===== src/rtl/fp16_accum_seq.sv =====
// Sequencer/accumulator feeding an external combinational FP16 adder.
// It reduces a stream of FP16 operands into one sum per vector, ending at LEN elements or on in_last.
module fp16_accum_seq #(
  parameter int LEN   = 8,
  parameter int CNT_W = $clog2(LEN+1)
) (
  input  logic             clk,
  input  logic             rst,
  input  logic [15:0]      in_data,
  input  logic             in_valid,
  input  logic             in_last,
  output logic             in_ready,
  output logic [15:0]      add_a,
  output logic [15:0]      add_b,
  input  logic [15:0]      add_out,
  input  logic             add_valid,
  output logic [15:0]      out_data,
  output logic             out_nan,
  output logic [CNT_W-1:0] out_count,
  output logic             out_valid,
  input  logic             out_ready
);

  typedef enum logic {ACCUM, DONE} state_e;

  localparam logic [CNT_W-1:0] LEN_C = CNT_W'(LEN);

  state_e           state_q, state_d;
  logic [15:0]      acc_q, acc_d;
  logic [CNT_W-1:0] cnt_q, cnt_d;
  logic             nan_q, nan_d;
  logic [15:0]      out_data_q, out_data_d;
  logic             out_nan_q, out_nan_d;
  logic [CNT_W-1:0] out_count_q, out_count_d;

  logic             beat;
  logic [CNT_W-1:0] cnt_inc;
  logic [15:0]      acc_nxt;
  logic             nan_nxt;
  logic             in_is_nan;

  assign add_a     = acc_q;
  assign add_b     = in_data;
  assign out_data  = out_data_q;
  assign out_nan   = out_nan_q;
  assign out_count = out_count_q;
  assign out_valid = (state_q == DONE);

  assign in_is_nan = (in_data[14:10] == 5'h1F) & (|in_data[9:0]);
  assign cnt_inc   = cnt_q + 1'b1;

  always_comb begin
    state_d     = state_q;
    acc_d       = acc_q;
    cnt_d       = cnt_q;
    nan_d       = nan_q;
    out_data_d  = out_data_q;
    out_nan_d   = out_nan_q;
    out_count_d = out_count_q;
    in_ready    = (state_q == ACCUM);
    beat        = in_valid & in_ready;

    // First element bypasses the adder so a leading -x is not turned into +0 + -x.
    if (cnt_q == '0) begin
      acc_nxt = in_data;
      nan_nxt = in_is_nan;
    end else begin
      acc_nxt = add_out;
      nan_nxt = nan_q | ~add_valid;
    end

    case (state_q)
      ACCUM: begin
        if (beat) begin
          acc_d = acc_nxt;
          nan_d = nan_nxt;
          cnt_d = cnt_inc;
          if (in_last || (cnt_inc == LEN_C)) begin
            state_d     = DONE;
            out_data_d  = acc_nxt;
            out_nan_d   = nan_nxt;
            out_count_d = cnt_inc;
          end
        end
      end
      DONE: begin
        if (out_ready) begin
          state_d = ACCUM;
          acc_d   = '0;
          cnt_d   = '0;
          nan_d   = 1'b0;
        end
      end
      default: state_d = ACCUM;
    endcase
  end

  always_ff @(posedge clk or posedge rst) begin
    if (rst) begin
      state_q     <= ACCUM;
      acc_q       <= '0;
      cnt_q       <= '0;
      nan_q       <= 1'b0;
      out_data_q  <= '0;
      out_nan_q   <= 1'b0;
      out_count_q <= '0;
    end else begin
      state_q     <= state_d;
      acc_q       <= acc_d;
      cnt_q       <= cnt_d;
      nan_q       <= nan_d;
      out_data_q  <= out_data_d;
      out_nan_q   <= out_nan_d;
      out_count_q <= out_count_d;
    end
  end

endmodule


===== config.mk =====
export PLATFORM = ihp-sg13g2
export DESIGN_NAME = fp16_accum_seq
export DESIGN_NICKNAME = d
export VERILOG_FILES = /design/src/rtl/fp16_accum_seq.sv
export SDC_FILE = /design/constraint.sdc
export NUM_CORES = 1
export LEC_CHECK = 0
export CORE_MARGIN = 30
export CORE_UTILIZATION = 30
export DETAILED_ROUTE_END_ITERATION = 7
export DONT_BUFFER_PORTS = 1
export PLACE_DENSITY = 0.56
export RECOVER_POWER = 50
export SLEW_MARGIN = 10
export SYNTH_ARGS = -nofsm -noshare
export SYNTH_HDL_FRONTEND = slang
export SYNTH_SLANG_ARGS = --single-unit
export TNS_END_PERCENT = 10

===== constraint.sdc =====
create_clock -name clk -period 2.85 [get_ports clk]
set_input_delay 0.285 -clock clk [delete_from_list [all_inputs] [get_ports clk]]
set_output_delay 0.285 -clock clk [all_outputs]
set_load 0.1 [all_outputs]

==> summary.txt <==
Clock tree
  • Post-CTS Setup Repair Bufs: 0
  • CTS tree: built
  • Cts bufs inserted: 9
  • CTS root buffer: buf_4
  • Worst-path clk slew: 0.05 ns
  • H-tree depth: 3
  • Clock latency on the worst-skew pair: 0.23 ns
  • Clock buffer depth: 2
  • Post-CTS Hold Fix Bufs: 0
  • # clock sinks: 43
  • Post-CTS resize count: 0

Power and ir drop
  • Leakage power: 541 nW
  • IR drop worst, VDD: ~4300 uV
  • Net Sw Frac: 0.432
  • Sequential power share: 0.769
  • Int Pwr: 0.00139 W
  • Cell Pwr Density: 654 nW/um^2
  • Clock group share of total power: 0.106
  • P_sw: 0.00106 W
  • Comb power frac: 0.125

GRT
  • Metal4 Resource Use GR: 0
  • GRT Total Usage: 0.0403
  • Routing usage on Metal2: 0.0883
  • Largest net degree at the start of global routing: 9
  • Global-route wire length before repair: 11.9 mm
  • Initial antenna violation count: 0
  • Grt Metal3 use: 0.0740
  • Vias in the first global route: 1,396
  • Gr busiest metal: Metal2
  • GRT Residual Overflow: 0

Finish
  • Register area: about 2100 um^2
  • Finished Layout Cells: around 180
  • Filler cells: 784
  • Multi-input combinational cell area: 1250 um^2
  • Share of layout cells above drive strength 1: 0.0815
  • Fin area: 3740 um^2
  • Nets: 219
  • Antenna cells: 0
  • Area growth from synthesis to layout: 1.68%

Synth
  • Cell Area, Synth: about 3700 um^2
  • #FFs+latches synth: 43
  • Sequential share of the synthesized area: 0.572
  • Post-synthesis cell count: 178
  • Synth warn: 1
  • Ys flop type: dfrbpq_1
  • Synth cell types: 28
  • Post-Syn Nets: ~220
  • Syn avg cell area: 20.7 um^2

Worst setup path
  • R2r endpoint: out_count[3]
  • Critical Path Sink Type: register
  • Crit path to: out_count[3]
  • Max Fanout on Critical Path: 8
  • Setup slack, reg-to-reg: approximately 1.2 ns
  • Startpoint class of the critical path: register
  • Worst Path Arrival: 1.78 ns
  • Worst setup path start: out_valid
  • Critical path class: reg -> reg
  • Worst path required time: roughly 3 ns
  • R2r worst-path depth: 5
  • Critical R2R Launch: out_valid

Drt
  • First-pass DRT Iterations: 4
  • Initial drt markers: 60
  • DR vias: 1,268
  • Routed Metal2 length: between 4 and 5 mm
  • Drt wl/cell: 46.8 um
  • Metal3 wire len: 4.47 mm
  • Total length of routed wires: between 8 and 9 mm
  • Avg Vias per Cell: 6.89
  • Wire length on Metal4: approximately 29 um
  • DRC Markers: 0
  • Post-route ant nets: 0

Place
  • Buffers added on ports: 0
  • DP Area: 3590 um^2
  • Placer Congestion: 0.536
  • Final HPWL DP: 7.10 mm
  • Placed Cells: 170

Job
  • MaxCap Viol Count: 0

STA
  • Tmin final: 1.67 ns
  • Layout Skew: ~0.0053 ns
  • Max Freq: 598 MHz
  • Final setup viols: 0
  • Fin Hold WS: 0.126 ns
  • Final hold vios: 0
  • Worst-margin pin slew: approximately 0.53 ns
  • Final Cycle Share: 0.587
  • Max Slew Vio Count: 0
  • Max-fanout violation count: 0
  • Max-slew headroom: 0.789
  • RSZ-0062 raised after global routing: false
  • Setup TNS: 0 ns

Min path
  • Min-delay worst type: in -> reg

Die
  • Die ar.: slightly below 30,000 um^2
  • Die width: 171 um
  • TAP cells: 0
  • Core Area: 12,100 um^2
  • Die Y: 171 um
  • Row cnt: 29
  • Starting Density: 0.304
  • I/O pin cnt: slightly above 90

Status
  • Status: finished clean
==> metrics by stage <==
stage                     setup WS (ns)   util  power (W)
final                              1.18  0.309    0.00245
after global routing               1.08  0.309    0.00254
after CTS                          1.16  0.309    0.00248
after detailed placement           1.17  0.296    0.00222
after global placement             1.22  0.296    0.00222
after floorplan                    1.56      -    0.00214
==> cells by family after synthesis <==
family | count (synthesis) | share of synthesized area
compound gates | 30 | 0.0871
simple gates | 20 | 0.0582
xor+xnor | 3 | 0.0118
mux | 37 | 0.182
flops | 43 | 0.572
buf+inv | 45 | 0.0882
==> cell type report <==
class / count / share of cell area
multi-input combinational: 90 / 0.334
clock buffer: 9 / 0.0349
inverter: 22 / 0.0320
timing repair buffer: 15 / 0.0291
clock inverter: 5 / 0.00727
sequential: 43 / 0.563
==> critical path, stage by stage, from the launching register on <==
cell      delay, ns
dfrbpq_1       0.53
nor2b_2        0.25
nand2b_2       0.13
buf_1          0.18
buf_1          0.25
mux2_1         0.21
==> routing by layer <==
layer	vias up	part of all wire
Metal5	-	0
Metal4	0	0.0034
Metal3	8	0.52
Metal2	614	0.48
Metal1	646	-
==> worst min-delay path by stage <==
stage | from | endpoint | slack, ns | depth (start not counted)
finish | out_ready | out_valid | 0.13 | 1
global route | out_ready | out_valid | 0.1 | 1
CTS | out_ready | out_valid | 0.11 | 1
detailed placement | cnt_q[3] | cnt_q[3] | 0.33 | 1
global placement | nan_q | nan_q | 0.32 | 2
floorplan | nan_q | nan_q | 0.30 | 2
==> registers in the layout (all words and copies together) (netlist names) <==
name       flops
nan_q          1
out_data      16
add_a         16
cnt_q          4
out_valid      1
out_count      4
out_nan        1
==> power groups by stage <==
stage          Sequential, W  Combinational (W)  Clock, W
3_5_place_dp         0.00191           0.000309         0
6_report             0.00188           0.000305  0.000259
3_3_place_gp         0.00191           0.000307         0
4_1_cts              0.00190           0.000309  0.000266
5_1_grt              0.00192           0.000336  0.000287
2_1_floorplan        0.00183           0.000307         0
==> cells in the mapped netlist (2+ instances only) <==
library cell / count / share of area
a22oi_1: 17 / 0.050
dfrbpq_1: 43 / 0.57
a21oi_1: 2 / 0.0049
buf_2: 3 / 0.0074
buf_1: 18 / 0.035
a21oi_2: 2 / 0.0079
nor4_1: 2 / 0.0059
nor3_1: 3 / 0.0074
inv_1: 22 / 0.033
buf_8: 2 / 0.013
a21o_1: 2 / 0.0069
nand2_1: 3 / 0.0059
o21ai_1: 7 / 0.017
mux2_1: 37 / 0.18
xnor2_1: 2 / 0.0079
==> placed cells by master, fill, tap and decap left out <==
cell type / instances
buf_1: 15
inv_1: 27
nand2b_1: 1
nor4_1: 2
o21ai_1: 7
xor2_1: 1
and3_1: 1
nand2b_2: 1
and3_2: 1
dfrbpq_1: 43
or2_1: 1
nor4_2: 1
xnor2_1: 2
nand4_1: 1
nor3_1: 3
nand2_1: 3
and2_1: 1
nor2_1: 1
mux2_1: 37
a21oi_1: 2
nor2b_2: 1
and4_1: 1
a22oi_1: 17
nand3_1: 1
a21o_1: 2
a21oi_2: 2
buf_4: 9
Note: power is estimated with default switching activity, not from simulation.
